### src/rtl/key_pkg.sv
// key_pkg: shared FSM state type, counter-width helper and 50 MHz default timings for multi_key_debounce
package key_pkg;
  typedef enum logic [2:0] {IDLE, PRESS_WAIT, HELD, LONG, RELEASE_WAIT} key_state_e;
  localparam int WIPE_TIME_DEF   = 1_000_000;
  localparam int LONG_TIME_DEF   = 50_000_000;
  localparam int REPEAT_TIME_DEF = 10_000_000;
  function automatic int cnt_width(input int a, input int b, input int c);
    int m;
    m = (a > b) ? a : b;
    m = (m > c) ? m : c;
    return (m < 2) ? 1 : $clog2(m);
  endfunction
endpackage

### src/rtl/key_channel.sv
// key_channel: synchroniser, debounce FSM and hold/repeat timers for one key
// Ports: clk, rst (async, active high), key_i raw pin; level_o debounced pressed level,
// press_o/release_o/repeat_o one-cycle strobes, long_o long-press level.
// Optional macro KEY_REPEAT_EN compiles in the auto-repeat counter; otherwise repeat_o is 0.
module key_channel
  import key_pkg::*;
#(
  parameter int WIPE_TIME   = WIPE_TIME_DEF,
  parameter int LONG_TIME   = LONG_TIME_DEF,
  parameter int REPEAT_TIME = REPEAT_TIME_DEF,
  parameter int ACTIVE_LOW  = 1
) (
  input  logic clk,
  input  logic rst,
  input  logic key_i,
  output logic level_o,
  output logic press_o,
  output logic release_o,
  output logic long_o,
  output logic repeat_o
);
  localparam int CW = cnt_width(WIPE_TIME, LONG_TIME, REPEAT_TIME);
  localparam logic [CW-1:0] WIPE_END = CW'(WIPE_TIME - 1);
  localparam logic [CW-1:0] LONG_END = CW'(LONG_TIME - 1);
  localparam logic IDLE_LVL = 1'(ACTIVE_LOW);
  logic [1:0] sync_q;
  logic pressed_s;
  key_state_e state_q, state_d;
  logic [CW-1:0] wcnt_q, wcnt_d, hcnt_q, hcnt_d;
  logic long_q, long_d, press_q, press_d, release_q, release_d;
  // Synchroniser resets to the released pin level so reset release never looks like a press
  always_ff @(posedge clk or posedge rst)
    if (rst) sync_q <= {2{IDLE_LVL}};
    else sync_q <= {sync_q[0], key_i};
  assign pressed_s = sync_q[1] ^ IDLE_LVL;
  // Counters only advance below their terminal value, so they saturate rather than wrap
  always_comb begin
    state_d   = state_q;
    wcnt_d    = wcnt_q;
    hcnt_d    = hcnt_q;
    long_d    = long_q;
    press_d   = 1'b0;
    release_d = 1'b0;
    case (state_q)
      IDLE: if (pressed_s) begin
        state_d = PRESS_WAIT;
        wcnt_d  = '0;
      end
      PRESS_WAIT:
        if (!pressed_s) state_d = IDLE;
        else if (wcnt_q == WIPE_END) begin
          state_d = HELD;
          press_d = 1'b1;
          hcnt_d  = '0;
        end else wcnt_d = wcnt_q + CW'(1);
      HELD:
        if (!pressed_s) begin
          state_d = RELEASE_WAIT;
          wcnt_d  = '0;
        end else if (hcnt_q == LONG_END) begin
          state_d = LONG;
          long_d  = 1'b1;
        end else hcnt_d = hcnt_q + CW'(1);
      LONG: if (!pressed_s) begin
        state_d = RELEASE_WAIT;
        wcnt_d  = '0;
      end
      // A bounce back to pressed resumes the prior state; long_q still tells which one
      RELEASE_WAIT:
        if (pressed_s) state_d = long_q ? LONG : HELD;
        else if (wcnt_q == WIPE_END) begin
          state_d   = IDLE;
          release_d = 1'b1;
          long_d    = 1'b0;
        end else wcnt_d = wcnt_q + CW'(1);
      default: state_d = IDLE;
    endcase
  end
  always_ff @(posedge clk or posedge rst)
    if (rst) begin
      state_q   <= IDLE;
      wcnt_q    <= '0;
      hcnt_q    <= '0;
      long_q    <= 1'b0;
      press_q   <= 1'b0;
      release_q <= 1'b0;
    end else begin
      state_q   <= state_d;
      wcnt_q    <= wcnt_d;
      hcnt_q    <= hcnt_d;
      long_q    <= long_d;
      press_q   <= press_d;
      release_q <= release_d;
    end
  assign level_o   = (state_q == HELD) || (state_q == LONG) || (state_q == RELEASE_WAIT);
  assign press_o   = press_q;
  assign release_o = release_q;
  assign long_o    = long_q;
`ifdef KEY_REPEAT_EN
  localparam logic [CW-1:0] REP_END = CW'(REPEAT_TIME - 1);
  logic [CW-1:0] rcnt_q, rcnt_d;
  logic repeat_q, repeat_d;
  // First strobe coincides with LONG entry; the phase is frozen while in RELEASE_WAIT
  always_comb begin
    rcnt_d   = rcnt_q;
    repeat_d = 1'b0;
    if (state_q == HELD && state_d == LONG) begin
      repeat_d = 1'b1;
      rcnt_d   = '0;
    end else if (state_q == LONG && state_d == LONG) begin
      repeat_d = (rcnt_q == REP_END);
      rcnt_d   = (rcnt_q == REP_END) ? '0 : rcnt_q + CW'(1);
    end
  end
  always_ff @(posedge clk or posedge rst)
    if (rst) begin
      rcnt_q   <= '0;
      repeat_q <= 1'b0;
    end else begin
      rcnt_q   <= rcnt_d;
      repeat_q <= repeat_d;
    end
  assign repeat_o = repeat_q;
`else
  assign repeat_o = 1'b0;
`endif
endmodule

### src/rtl/multi_key_debounce.sv
// multi_key_debounce: NUM_KEYS independent debounced push-button channels
// Ports: clk, rst (async, active high), key_in raw pins; key_level debounced levels,
// key_press/key_release/key_repeat one-cycle strobes, key_long long-press levels.
// Optional macro KEY_REPEAT_EN enables auto-repeat strobes on key_repeat.
module multi_key_debounce
  import key_pkg::*;
#(
  parameter int NUM_KEYS    = 4,
  parameter int WIPE_TIME   = WIPE_TIME_DEF,
  parameter int LONG_TIME   = LONG_TIME_DEF,
  parameter int REPEAT_TIME = REPEAT_TIME_DEF,
  parameter int ACTIVE_LOW  = 1
) (
  input  logic                clk,
  input  logic                rst,
  input  logic [NUM_KEYS-1:0] key_in,
  output logic [NUM_KEYS-1:0] key_level,
  output logic [NUM_KEYS-1:0] key_press,
  output logic [NUM_KEYS-1:0] key_release,
  output logic [NUM_KEYS-1:0] key_long,
  output logic [NUM_KEYS-1:0] key_repeat
);
  for (genvar i = 0; i < NUM_KEYS; i++) begin : g_key
    key_channel #(
      .WIPE_TIME  (WIPE_TIME),
      .LONG_TIME  (LONG_TIME),
      .REPEAT_TIME(REPEAT_TIME),
      .ACTIVE_LOW (ACTIVE_LOW)
    ) u_ch (
      .clk      (clk),
      .rst      (rst),
      .key_i    (key_in[i]),
      .level_o  (key_level[i]),
      .press_o  (key_press[i]),
      .release_o(key_release[i]),
      .long_o   (key_long[i]),
      .repeat_o (key_repeat[i])
    );
  end
endmodule

### config.mk
export PLATFORM = ihp-sg13g2
export DESIGN_NAME = multi_key_debounce
export DESIGN_NICKNAME = d
export VERILOG_FILES = /design/src/rtl/key_pkg.sv /design/src/rtl/key_channel.sv /design/src/rtl/multi_key_debounce.sv
export SDC_FILE = /design/constraint.sdc
export NUM_CORES = 1
export LEC_CHECK = 0
export ABC_AREA = 1
export BUFFER_PORTS_ARGS = -buffer_cell sg13g2_buf_4
export CORE_UTILIZATION = 45
export DETAILED_ROUTE_END_ITERATION = 7
export GPL_TIMING_DRIVEN = 0
export PLACE_DENSITY_LB_ADDON = 0.05
export SLEW_MARGIN = 15
export SYNTH_ARGS = -nofsm -noshare
export SYNTH_HDL_FRONTEND = slang
export SYNTH_HIERARCHICAL = 1
export SYNTH_SLANG_ARGS = --single-unit
### constraint.sdc
create_clock -name clk -period 2.5 [get_ports clk]
set_clock_uncertainty 0.15 [all_clocks]
set_input_delay 0.5 -clock clk [delete_from_list [all_inputs] [get_ports clk]]
set_output_delay 0.5 -clock clk [all_outputs]
set_load 0.02 [all_outputs]
Word level (Yosys, flattened, before mapping)
Index checks and enable logic that the tools add are counted.
{ "classes": {"n_addsub": 8, "n_eq_ne": 76, "mux": 124, "n_reduce_logical": 44} }
{ "ops": {"columns": ["operator", "n"], "rows": [
  ["26-bit 2-to-1 mux", 36],
  ["26-bit case mux with 4 select lines", 4],
  ["26-bit by 1-bit adder with 26-bit output, second input constant", 8],
  ["26-bit case mux with 2 select lines", 4],
  ["26-bit by 20-bit == test with 1-bit output, second input constant", 4],
  ["26-bit == test, second input constant", 4],
  ["3-bit 2-to-1 mux", 32],
  ["5-bit AND reduction", 16],
  ["3-bit case mux with 5 select lines", 4],
  ["2-bit by 1-bit inequality test with 1-bit output, second input constant", 24],
  ["1-bit 2-to-1 mux", 40],
  ["2-bit inequality test, second input constant", 16],
  ["3-bit by 2-bit == test with 1-bit output, second input constant", 8],
  ["3-bit by 1-bit inequality test with 1-bit output, second input constant", 8],
  ["2-bit nonzero test", 8],
  ["4-bit nonzero test", 4],
  ["3-bit by 1-bit == test with 1-bit output, second input constant", 4],
  ["3-bit == test, second input constant", 4],
  ["3-bit zero test", 4],
  ["3-bit inequality test, second input constant", 4],
  ["1-bit logical OR", 8],
  ["1-bit case mux with 2 select lines", 4],
  ["2-bit OR reduction", 4]
]} }
{ "word_totals": {"register_bits": 240, "inputBits": 6, "output_inout_bits": 20} }

Logic depth before layout (Yosys ltp)
Gate-level depths: netlist of the first run.
{ "depth": {"word_depth": 4, "mapped_depth": 17, "depth_no_buf": 17} }

By module
Netlist of the first run, hierarchy kept.
{ "by_module_without_submodules": {"columns": ["mod", "instances", "cells_per_inst", "area_each_um2", "seq_area_each_um2"], "rows": [
  ["key_channel at g_key[0].u_ch", 1, 402, 5764.0, 2939.3],
  ["key_channel at g_key[3].u_ch", 1, 383, 5613.6, 2939.3],
  ["key_channel at g_key[1].u_ch", 1, 369, 5543.0, 2939.3],
  ["key_channel at g_key[2].u_ch", 1, 374, 5537.5, 2939.3]
]} }

Worst setup path after synthesis of the first run
Ideal clock, no wire load.
{ "synth_path": {"kind": "reg2reg", "startpoint": "register g_key[0].u_ch.wcnt_q[0]", "endpoint": "register g_key[0].u_ch.wcnt_q[25]", "setup_time_ns": 0.120, "arrival_time_ns": 1.565, "slack_ns": 0.665, "path_stages_with_launch": 13, "n_path_buf": 0, "period_less_slack_ns": 1.835, "path_cell_list": "dfrbpq_1 > nand2_2 > nor3_2 > nand4_1 > nor3_2 > nand4_1 > nor3_2 > nand3_1 > nor3_2 > nand3_1 > nor2_1 > nor2_1 > nor2_1"} }
{ "synth_via": {"elab_chain_len": 4} }
{ "synth_lines": {"columns": ["item", "line", "rtl"], "rows": [
  ["start: declaration", "key_channel.sv:29", "logic [CW-1:0] wcnt_q, wcnt_d, hcnt_q, hcnt_d;"],
  ["start signal: assignment", "key_channel.sv:89", "wcnt_q <= wcnt_d;"],
  ["26-bit by 1-bit adder with 26-bit output / 26-bit by 20-bit == test with 1-bit output (equally long branches)", null, null],
  ["26-bit 2-to-1 mux *", "key_channel.sv:51, key_channel.sv:71", null],
  ["26-bit 2-to-1 mux, on equally long branches", "key_channel.sv:50, key_channel.sv:70", null],
  ["26-bit case mux with 4 select lines *", "key_channel.sv:44", "case (state_q)"]
]} }
Every way passes the cells marked *; elsewhere a longest branch is shown, timed or not. The select of a mux whose other input is x is not followed.
A chain may end at the register's enable or synchronous reset.

Worst setup path in the final report of the first run
{ "layout_path": {"startpoint": "register g_key[1].u_ch.wcnt_q[17]", "endpoint": "register g_key[1].u_ch.wcnt_q[10]"} }
{ "layout_via": {"elab_chain_len": 4} }
{ "layout_lines": {"columns": ["item", "line"], "rows": [
  ["start: declaration", "key_channel.sv:29"],
  ["start signal: assignment", "key_channel.sv:89"],
  ["26-bit by 20-bit == test with 1-bit output *", "key_channel.sv:51, key_channel.sv:71"],
  ["26-bit 2-to-1 mux *", null],
  ["26-bit 2-to-1 mux, on equally long branches", null],
  ["26-bit case mux with 4 select lines *", null]
]} }
Marks and branches as above.

==> results.py, run 1 <==
metrics = {
    "critical_path": {
        "crit_start": "g_key[1].u_ch/wcnt_q[17]",
        "r2r_end": "g_key[1].u_ch/wcnt_q[10]",
        "crit_family": "simple AND/OR/NAND/NOR gates",
        "r2r_setup_slack_ns": 0.25,
        "r2r_start": "g_key[1].u_ch/wcnt_q[17]",
        "crit_arrival_ns": 2.26,
        "crit_path_max_incr_delay_ns": 0.33,
        "end_kind": "flip-flop",
        "endpoint": "g_key[1].u_ch/wcnt_q[10]",
        "cp.depth": 12,
        "worstPathCellList": "inv_1 > nor4_1 > nand4_1 > nand2b_1 > nand2_1 > buf_2 > buf_1 > nor2_1 > buf_1 > buf_1 > nand3_1 > o21ai_1",
        "crit_type": "flip-flop to flip-flop",
        "reg2regPathDepth": 12,
        "start_kind": "flip-flop",
        "crit_slowest_cell": "nand4_1",
        "worst-path-buf-inv": 5,
        "cp_common_cell": "buf_1",
        "required_ns": 2.51,
        "worst-path-max-fanout": 8,
    },
    "global_route": {
        "grt-busiest-layer": "Metal2",
        "grt_use_metal4_pct": 0,
        "grt_overflow_total": 0,
        "grtUsagemetal2_pct": 17.0,
        "grt_usage_pct": 7.18,
        "antenna_found_initial": 0,
        "grt_pass1_vias": 10400,
        "grtUsagemetal3_pct": 12.1,
        "grt_first_pass_wirelength_um": 60100,
        "grt_max_degree": 9,
    },
    "yosys": {
        "synth-main-ff-cell": "dfrbpq_1",
        "synth_area_leader_cell": "dfrbpq_1",
        "ys_seq_elements": 240,
        "synth_area_leaders": "dfrbpq_1, nand2_1, nor2_1",
        "netlist.area_leader.share_pct": 52.4,
        "syn_area_um2": 22500,
        "yosysUniqueCellTypes": 34,
        "synthCells": 1528,
        "synth_warnings": 7,
        "synth_area_per_cell_um2": 14.7,
        "seq_area_frac_synth_pct": 52.4,
        "synth_nets": 1534,
    },
    "placement": {
        "place_inst": 1617,
        "pre_cts_ws_ns": -0.0803,
        "port_buffers": 21,
        "gp_congestion": 0.459,
        "hpwl_um": 26200,
        "dpl-instance-area_um2": 23300,
    },
    "min_path": {
        "holdCritPathClass": "flip-flop to flip-flop",
    },
    "die": {
        "io_pins": 26,
        "floorplan.initialDensity_pct": 46.0,
        "core_area_um2": 48800,
        "fp.dieW_um": 258,
        "rows": 58,
        "die_h_um": 258,
        "fp.dieArea_um2": 66800,
        "taps": 0,
    },
    "final_layout": {
        "final_util_pct": 51.1,
        "fin_cells": 1661,
        "drive_gt1_share_pct": 8.49,
        "final_common_cell": "dfrbpq_1",
        "layout_common_cells": "dfrbpq_1, inv_1, nand2_1",
        "final_cell_area_um2": 25000,
        "nNetsFinal": 1667,
        "antenna_cells": 0,
        "syn2layout_area_growth_pct": 11.2,
    },
    "routing": {
        "routed_via_density": 6.12,
        "wirelength_um": 35600,
        "wire_per_inst_um": 21.4,
        "ant_nets": 0,
        "drt_first_pass_iters": 4,
        "drcViolationCount": 0,
        "initialDrtViolationCount": 380,
        "via_count": 10200,
    },
    "power": {
        "ir_worst_vdd_v": 0.0182,
        "power_density_nw_per_um2": 424,
        "power.total_mw": 10.6,
        "power_leakage_nw": 1600,
    },
    "clock_tree": {
        "cts_tree": "done",
        "cts_num_sinks": 240,
        "clk_latency_ns": 0.29,
        "path_clk_slew_ns": 0.03,
        "clock_path_buffers": 3,
        "numCtsBuffers": 39,
        "ctsRootBufferMaster": "buf_8",
        "htree_levels": 3,
    },
    "sta": {
        "rsz0062_at_grt": "false",
        "finalSetupTns_ns": 0,
        "setup_viol": 0,
        "slew_headroom_pct": 84.3,
        "period_share_pct": 90.0,
        "final.min_clock_period_ns": 2.25,
        "timing.final.ws_setup_ns": 0.251,
        "max_freq_mhz": 445,
        "holdWs_ns": 0.0387,
        "worstMarginPinSlew_ns": 0.393,
        "finalMaxSlewViolations": 0,
        "hold_viol": 0,
        "drv_fanout": 0,
    },
    "job": {
        "maxCapViolations": 0,
    },
    "run_status": {
        "outcome": "complete, no violations",
    },
}
[cell type report]
class | count | area (um^2)
Fill cell | 2848 | 23900
Sequential cell | 240 | 11800
Multi-Input combinational cell | 1020 | 9150
Clock buffer | 41 | 1660
Inverter | 240 | 1320
Timing Repair Buffer | 92 | 835
Buffer | 24 | 218
Tie cell | 4 | 29.0
[power by group]
group / internal (mW) / switching (mW) / total (mW)
Sequential: 5.58 / 0.149 / 5.73
Clock: 2.12 / 1.10 / 3.23
Combinational: 0.505 / 1.13 / 1.64
[logic make-up after synthesis]
family                 count (synthesis)  synth area share, %
AND/OR/NAND/NOR                      761                 29.3
buffers and inverters                264                 6.85
AO/OA/AOI/OAI                        243                 10.3
flip-flops                           240                 52.4
XOR/XNOR                              14                0.905
other                                  4                0.129
multiplexers                           2                0.162
[per-layer routing]
layer   part of all wire (%)  routed length [um]
Metal4                  0.89                 318
Metal3                    46               16200
Metal2                    53               19000
Metal5                     0                   0
[worst register-to-register path, stage delays in order (launching register included)]
cell	delay [ns]
dfrbpq_1	0.23
inv_1	0.06
nor4_1	0.23
nand4_1	0.33
nand2b_1	0.15
nand2_1	0.05
buf_2	0.10
buf_1	0.21
nor2_1	0.19
buf_1	0.14
buf_1	0.17
nand3_1	0.07
o21ai_1	0.06
[registers in the layout (all words and copies together) (netlist names)]
signal                flops
g_key.u_ch/press_o        4
g_key.u_ch/release_o      4
g_key.u_ch/sync_q         8
g_key.u_ch/wcnt_q       104
g_key.u_ch/hcnt_q       104
g_key.u_ch/state_q       12
g_key.u_ch/long_o         4
[Yosys cell counts (3+ instances only)]
library cell	instances
nor3_1	96
nand3_1	98
a21oi_2	3
tielo	4
nor2b_1	19
nor2b_2	6
nor2_1	176
buf_1	19
nand2b_1	18
nand2_1	213
dfrbpq_1	240
nand3b_1	6
and3_1	9
nor4_1	20
a221oi_1	8
and2_1	11
xnor2_1	12
nand4_1	38
o21ai_1	117
nor3_2	21
nand2_2	14
a22oi_1	14
inv_1	234
a21o_1	4
nor2_2	15
inv_2	5
a21oi_1	97
[what timing repair did]
action	CTS	global route
setup endpoints to repair	8	23
gates cloned	0	0
hold buffers	0	0
pin swaps	1	2
setup buffers	1	2
gates resized for setup	1	6
hold endpoints to repair	0	0
[worst min-delay path by stage]
| stage | cells past startpoint | to | slack, ns | start |
|---|---|---|---|---|
| 2_1_floorplan | 0 | g_key[0].u_ch/sync_q[1] | 0.03 | g_key[0].u_ch/sync_q[0] |
| 3_3_place_gp | 0 | g_key[0].u_ch/sync_q[1] | 0.03 | g_key[0].u_ch/sync_q[0] |
| 3_5_place_dp | 0 | g_key[0].u_ch/sync_q[1] | 0.03 | g_key[0].u_ch/sync_q[0] |
| 4_1_cts | 0 | g_key[0].u_ch/sync_q[1] | 0.04 | g_key[0].u_ch/sync_q[0] |
| 5_1_grt | 0 | g_key[0].u_ch/sync_q[1] | 0.04 | g_key[0].u_ch/sync_q[0] |
| 6_report | 0 | g_key[0].u_ch/sync_q[1] | 0.04 | g_key[0].u_ch/sync_q[0] |
Power figures use the tool's default switching activity.
==> run 2: changes to the inputs <==
==> constraint.sdc (replaced) <==
create_clock -name clk -period 2.3 [get_ports clk]
set_clock_uncertainty 0.15 [all_clocks]
set_input_delay 0.46 -clock clk [delete_from_list [all_inputs] [get_ports clk]]
set_output_delay 0.46 -clock clk [all_outputs]
set_load 0.02 [all_outputs]
==> results.py, run 2 (synthesized netlist as in run 1, its figures left out) <==
metrics = {
    "run_status": {
        "outcome": "complete, no violations",
    },
    "critical_path": {
        "crit_arrival_ns": 2.17,
        "crit_path_max_incr_delay_ns": 0.22,
        "worst-path-buf-inv": 2,
        "end_kind": "flip-flop",
        "worst-path-max-fanout": 5,
        "start_kind": "flip-flop",
        "crit_family": "simple AND/OR/NAND/NOR gates",
        "cp_common_cell": "nand2_1",
        "crit_type": "flip-flop to flip-flop",
        "worstPathCellList": "nand3_1 > nor2_2 > nand4_1 > buf_2 > nor3_2 > nand3_1 > nor2_2 > nand4_1 > nor3_2 > buf_1 > nand3_1 > nand2_1 > nand2_1 > nand2_1 > nand2_1",
        "required_ns": 2.32,
        "crit_slowest_cell": "nand4_1",
    },
    "die": {
        "floorplan.initialDensity_pct": 46.0,
        "die_h_um": 258,
        "taps": 0,
        "fp.dieW_um": 258,
        "fp.dieArea_um2": 66800,
        "core_area_um2": 48800,
        "rows": 58,
        "io_pins": 26,
    },
    "sta": {
        "setup_viol": 0,
        "hold_viol": 0,
        "holdWs_ns": 0.0401,
        "timing.final.ws_setup_ns": 0.149,
        "worstMarginPinSlew_ns": 0.387,
        "finalMaxSlewViolations": 0,
        "slew_headroom_pct": 84.6,
        "final.min_clock_period_ns": 2.15,
        "period_share_pct": 93.5,
        "max_freq_mhz": 465,
        "drv_fanout": 0,
        "rsz0062_at_grt": "true",
        "finalSetupTns_ns": 0,
    },
    "clock_tree": {
        "numCtsBuffers": 39,
        "ctsRootBufferMaster": "buf_8",
        "cts_hold_buf": 0,
        "htree_levels": 3,
        "path_clk_slew_ns": 0.02,
        "clock_path_buffers": 3,
        "clk_latency_ns": 0.29,
        "cts_tree": "done",
        "cts_num_sinks": 240,
    },
    "final_layout": {
        "final_common_cell": "dfrbpq_1",
        "reg_top3": "g_key.u_ch/hcnt_q (104), g_key.u_ch/wcnt_q (104), g_key.u_ch/state_q (12)",
        "fin_cells": 1678,
        "final_util_pct": 51.5,
        "syn2layout_area_growth_pct": 12.0,
        "antenna_cells": 0,
        "layout_common_cells": "dfrbpq_1, inv_1, nand2_1",
        "fillCellCount": 2838,
        "drive_gt1_share_pct": 9.54,
        "nNetsFinal": 1684,
        "final_cell_area_um2": 25200,
    },
    "power": {
        "power_density_nw_per_um2": 459,
        "clockPowerShare_pct": 30.4,
        "switchingPower_mw": 2.61,
        "ir_worst_vdd_v": 0.0200,
        "swShare_pct": 22.6,
        "power_leakage_nw": 1590,
        "power.total_mw": 11.6,
        "power_frac_comb_pct": 15.7,
        "power.share.sequential_pct": 53.9,
        "p_int_mw": 8.94,
    },
    "placement": {
        "port_buffers": 21,
        "hpwl_um": 26200,
        "dpl-instance-area_um2": 23300,
        "place_inst": 1617,
        "pre_cts_ws_ns": -0.280,
        "gp_congestion": 0.459,
    },
    "global_route": {
        "grt_pass1_vias": 10400,
        "grt_usage_pct": 7.18,
        "grt_overflow_total": 0,
        "antenna_found_initial": 0,
        "grt_first_pass_wirelength_um": 60100,
        "grt_max_degree": 9,
    },
    "routing": {
        "wirelength_um": 35800,
        "initialDrtViolationCount": 370,
        "drcViolationCount": 0,
        "routed_via_density": 6.09,
        "drt_first_pass_iters": 4,
        "ant_nets": 0,
        "via_count": 10200,
        "wire_per_inst_um": 21.3,
    },
    "job": {
        "maxCapViolations": 0,
    },
    "min_path": {
        "holdCritPathClass": "flip-flop to flip-flop",
    },
}
## run 2: cell count changes in the layout (fill, tap and decap cells not counted), sizes merged
cell,previous run,this run
buf,157,174
## run 2: worst paths after layout
| check | from | to | slack, ns | cells past startpoint |
|---|---|---|---|---|
| max in group asynchronous | rst | g_key[0].u_ch/hcnt_q[10] | 0.86 | 6 |
| hold reg to reg | g_key[0].u_ch/sync_q[0] | g_key[0].u_ch/sync_q[1] | 0.04 | 0 |
| setup reg to reg | g_key[0].u_ch/hcnt_q[0] | g_key[0].u_ch/hcnt_q[25] | 0.15 | 15 |
| min in group asynchronous | rst | g_key[1].u_ch/press_o | 0.46 | 3 |
| setup / recovery | g_key[0].u_ch/hcnt_q[0] | g_key[0].u_ch/hcnt_q[25] | 0.15 | 15 |
| hold / removal | g_key[0].u_ch/sync_q[0] | g_key[0].u_ch/sync_q[1] | 0.04 | 0 |
## run 2: routing by layer
layer | up-vias | wire, um | global-route usage (%)
Metal5 | - | 0 | 0
Metal4 | 0 | 362 | 0
Metal3 | 102 | 16300 | 12.1
Metal2 | 4579 | 19100 | 17.0
Metal1 | 5543 | - | -
## run 2: repair_timing
action | 4_1_cts | 5_1_grt
pin swaps | 2 | 16
gates resized for setup | 5 | 20
endpoints found under the setup margin | 21 | 49
setup buffers | 3 | 17
## run 2: cell type report
| cell class | count | area (um^2) | share of cell area, % |
|---|---|---|---|
| Tie cell | 4 | 29.0 | 0.115 |
| Inverter | 240 | 1330 | 5.27 |
| Buffer | 24 | 218 | 0.865 |
| Multi-Input combinational cell | 1020 | 9180 | 36.5 |
| Clock buffer | 41 | 1660 | 6.61 |
| Sequential cell | 240 | 11800 | 46.8 |
| Timing Repair Buffer | 109 | 982 | 3.90 |
## run 2: worst reg2reg max path, stage by stage (launching register included)
cell      delay, ns
dfrbpq_2       0.21
nand3_1        0.16
nor2_2         0.09
nand4_1        0.12
buf_2          0.12
nor3_2         0.10
nand3_1        0.20
nor2_2         0.10
nand4_1        0.22
nor3_2         0.19
buf_1          0.11
nand3_1        0.07
nand2_1        0.06
nand2_1        0.05
nand2_1        0.04
nand2_1        0.04
## run 2: power by group through the flow
stage | Clock [mW] | Combinational, mW | Sequential, mW
detailed placement | 0 | 1.78 | 6.27
floorplan | 0 | 1.19 | 6.25
global placement | 0 | 1.67 | 6.29
global route | 3.73 | 2.06 | 6.26
finish | 3.51 | 1.81 | 6.23
CTS | 3.57 | 1.80 | 6.23
==> run 3: changes to the inputs <==
--- a/config.mk
+++ b/config.mk
@@ -6,8 +6,9 @@
 export NUM_CORES = 1
 export LEC_CHECK = 0
 export ABC_AREA = 1
+export ABC_CLOCK_PERIOD_IN_PS = 2300
 export BUFFER_PORTS_ARGS = -buffer_cell sg13g2_buf_4
-export CORE_UTILIZATION = 45
+export CORE_UTILIZATION = 33
 export DETAILED_ROUTE_END_ITERATION = 7
 export GPL_TIMING_DRIVEN = 0
 export PLACE_DENSITY_LB_ADDON = 0.05
==> results.py, run 3 (synthesized netlist as in run 1, its figures left out) <==
metrics = {
    "global_route": {
        "antenna_found_initial": 0,
        "grt_overflow_total": 0,
        "grt_usage_pct": 5.75,
        "grt_first_pass_wirelength_um": 63600,
        "grt_pass1_vias": 10600,
        "grt_max_degree": 9,
    },
    "sta": {
        "worstMarginPinSlew_ns": 0.384,
        "slew_headroom_pct": 84.7,
        "hold_viol": 0,
        "holdWs_ns": 0.0419,
        "rsz0062_at_grt": "true",
        "max_freq_mhz": 441,
        "finalMaxSlewViolations": 0,
        "final.min_clock_period_ns": 2.27,
        "period_share_pct": 98.7,
        "setup_viol": 0,
        "drv_fanout": 0,
    },
    "die": {
        "fp.dieArea_um2": 87500,
        "fp.dieW_um": 296,
        "core_area_um2": 66900,
        "die_h_um": 296,
        "io_pins": 26,
        "taps": 0,
        "rows": 68,
        "floorplan.initialDensity_pct": 33.6,
    },
    "critical_path": {
        "worst-path-max-fanout": 4,
        "required_ns": 2.30,
        "crit_type": "flip-flop to flip-flop",
        "end_kind": "flip-flop",
        "r2r_setup_slack_ns": 0.03,
        "crit_start": "g_key[0].u_ch/hcnt_q[0]",
        "r2r_start": "g_key[0].u_ch/hcnt_q[0]",
        "start_kind": "flip-flop",
        "crit_arrival_ns": 2.27,
    },
    "clock_tree": {
        "cts_tree": "done",
        "path_clk_slew_ns": 0.03,
        "clk_latency_ns": 0.30,
        "cts_num_sinks": 240,
        "clock_path_buffers": 3,
        "ctsRootBufferMaster": "buf_8",
        "cts_hold_buf": 0,
        "numCtsBuffers": 39,
        "htree_levels": 3,
    },
    "power": {
        "ir_worst_vdd_v": 0.0126,
        "swShare_pct": 23.1,
        "clockPowerShare_pct": 30.7,
        "power.total_mw": 11.6,
        "switchingPower_mw": 2.68,
        "power_frac_comb_pct": 15.8,
        "p_int_mw": 8.94,
        "power_leakage_nw": 2700,
        "power_density_nw_per_um2": 459,
        "power.share.sequential_pct": 53.5,
    },
    "final_layout": {
        "fillCellCount": 4289,
        "syn2layout_area_growth_pct": 12.9,
        "reg_top3": "g_key.u_ch/hcnt_q (104), g_key.u_ch/wcnt_q (104), g_key.u_ch/state_q (12)",
        "nNetsFinal": 1711,
        "layout_common_cells": "dfrbpq_1, inv_1, nand2_1",
        "drive_gt1_share_pct": 9.44,
        "final_util_pct": 37.9,
        "antenna_cells": 0,
        "final_common_cell": "dfrbpq_1",
    },
    "min_path": {
        "holdCritPathClass": "flip-flop to flip-flop",
        "hp-start": "g_key[3].u_ch/sync_q[0]",
    },
    "routing": {
        "routed_via_density": 6.10,
        "wire_per_inst_um": 22.6,
        "wirelength_um": 38600,
        "initialDrtViolationCount": 393,
        "drt_first_pass_iters": 6,
        "ant_nets": 0,
        "drcViolationCount": 0,
        "drt-metal2-wl_um": 20100,
        "route.metal3.wl_um": 18000,
        "via_count": 10400,
        "metal4WireLength_um": 481,
    },
    "placement": {
        "hpwl_um": 28000,
        "port_buffers": 21,
        "gp_congestion": 0.450,
    },
    "job": {
        "maxCapViolations": 0,
    },
    "run_status": {
        "outcome": "complete, no violations",
    },
}
run 3: power groups by stage:
stage | registers (mW) | clock network [mW] | logic, mW
floorplan | 6.25 | 0 | 1.19
global placement | 6.29 | 0 | 1.72
detailed placement | 6.27 | 0 | 1.82
CTS | 6.22 | 3.65 | 1.84
global route | 6.25 | 3.81 | 2.11
finish | 6.22 | 3.56 | 1.84
run 3: path summary, 6_finish.rpt:
check,endpoint,cells past startpoint
max,g_key[0].u_ch/hcnt_q[9],23
min,g_key[3].u_ch/sync_q[1],0
max reg2reg,g_key[0].u_ch/hcnt_q[9],23
min reg2reg,g_key[3].u_ch/sync_q[1],0
max in group asynchronous,g_key[1].u_ch/wcnt_q[15],6
min in group asynchronous,g_key[3].u_ch/wcnt_q[5],3
run 3: timing repair:
action,in CTS,in global routing
pin swaps,4,21
gates resized for setup,6,17
setup buffers,6,41
hold endpoints to repair,0,0
setup endpoints to repair,25,63
run 3: area by class of cell:
cell class / count / area (um^2) / share of cell area, %
repair buffers: 136 / 1180 / 4.67
multi-input cells: 1020 / 9170 / 36.2
tie cells: 4 / 29.0 / 0.114
inverters: 240 / 1320 / 5.22
clock buffers: 41 / 1660 / 6.56
flip-flops and latches: 240 / 11800 / 46.4
plain buffers: 24 / 220 / 0.866
run 3: critical path, stage by stage (launching register included):
cell	delay, ns
dfrbpq_2	0.19
nand3_1	0.11
nor2_2	0.09
nand4_1	0.09
buf_2	0.10
buf_1	0.09
nor3_2	0.13
buf_1	0.10
buf_1	0.08
buf_1	0.07
buf_1	0.07
buf_1	0.07
buf_1	0.07
buf_1	0.07
buf_1	0.06
buf_1	0.07
buf_1	0.08
buf_1	0.08
buf_1	0.07
buf_1	0.07
inv_1	0.04
nand2_1	0.03
nand3_1	0.08
o21ai_1	0.05
run 3: metrics by stage:
step	TNS, ns	std cells	setup WS [ns]	area, um^2
final	0	1705	0.0307	25400
after global routing	-0.174	1705	-0.131	25400
after CTS	0	1664	0.00692	25000
after detailed placement	-3.23	1617	-0.353	23300
after global placement	-48.12	1549	-0.237	22800
after floorplan	0	1528	0.430	22500
run 3: layer usage:
layer / track usage (%) / part of all wire (%)
Metal3: 9.85 / 47
Metal4: 0 / 1.2
Metal2: 13.5 / 52
Metal5: 0 / 0
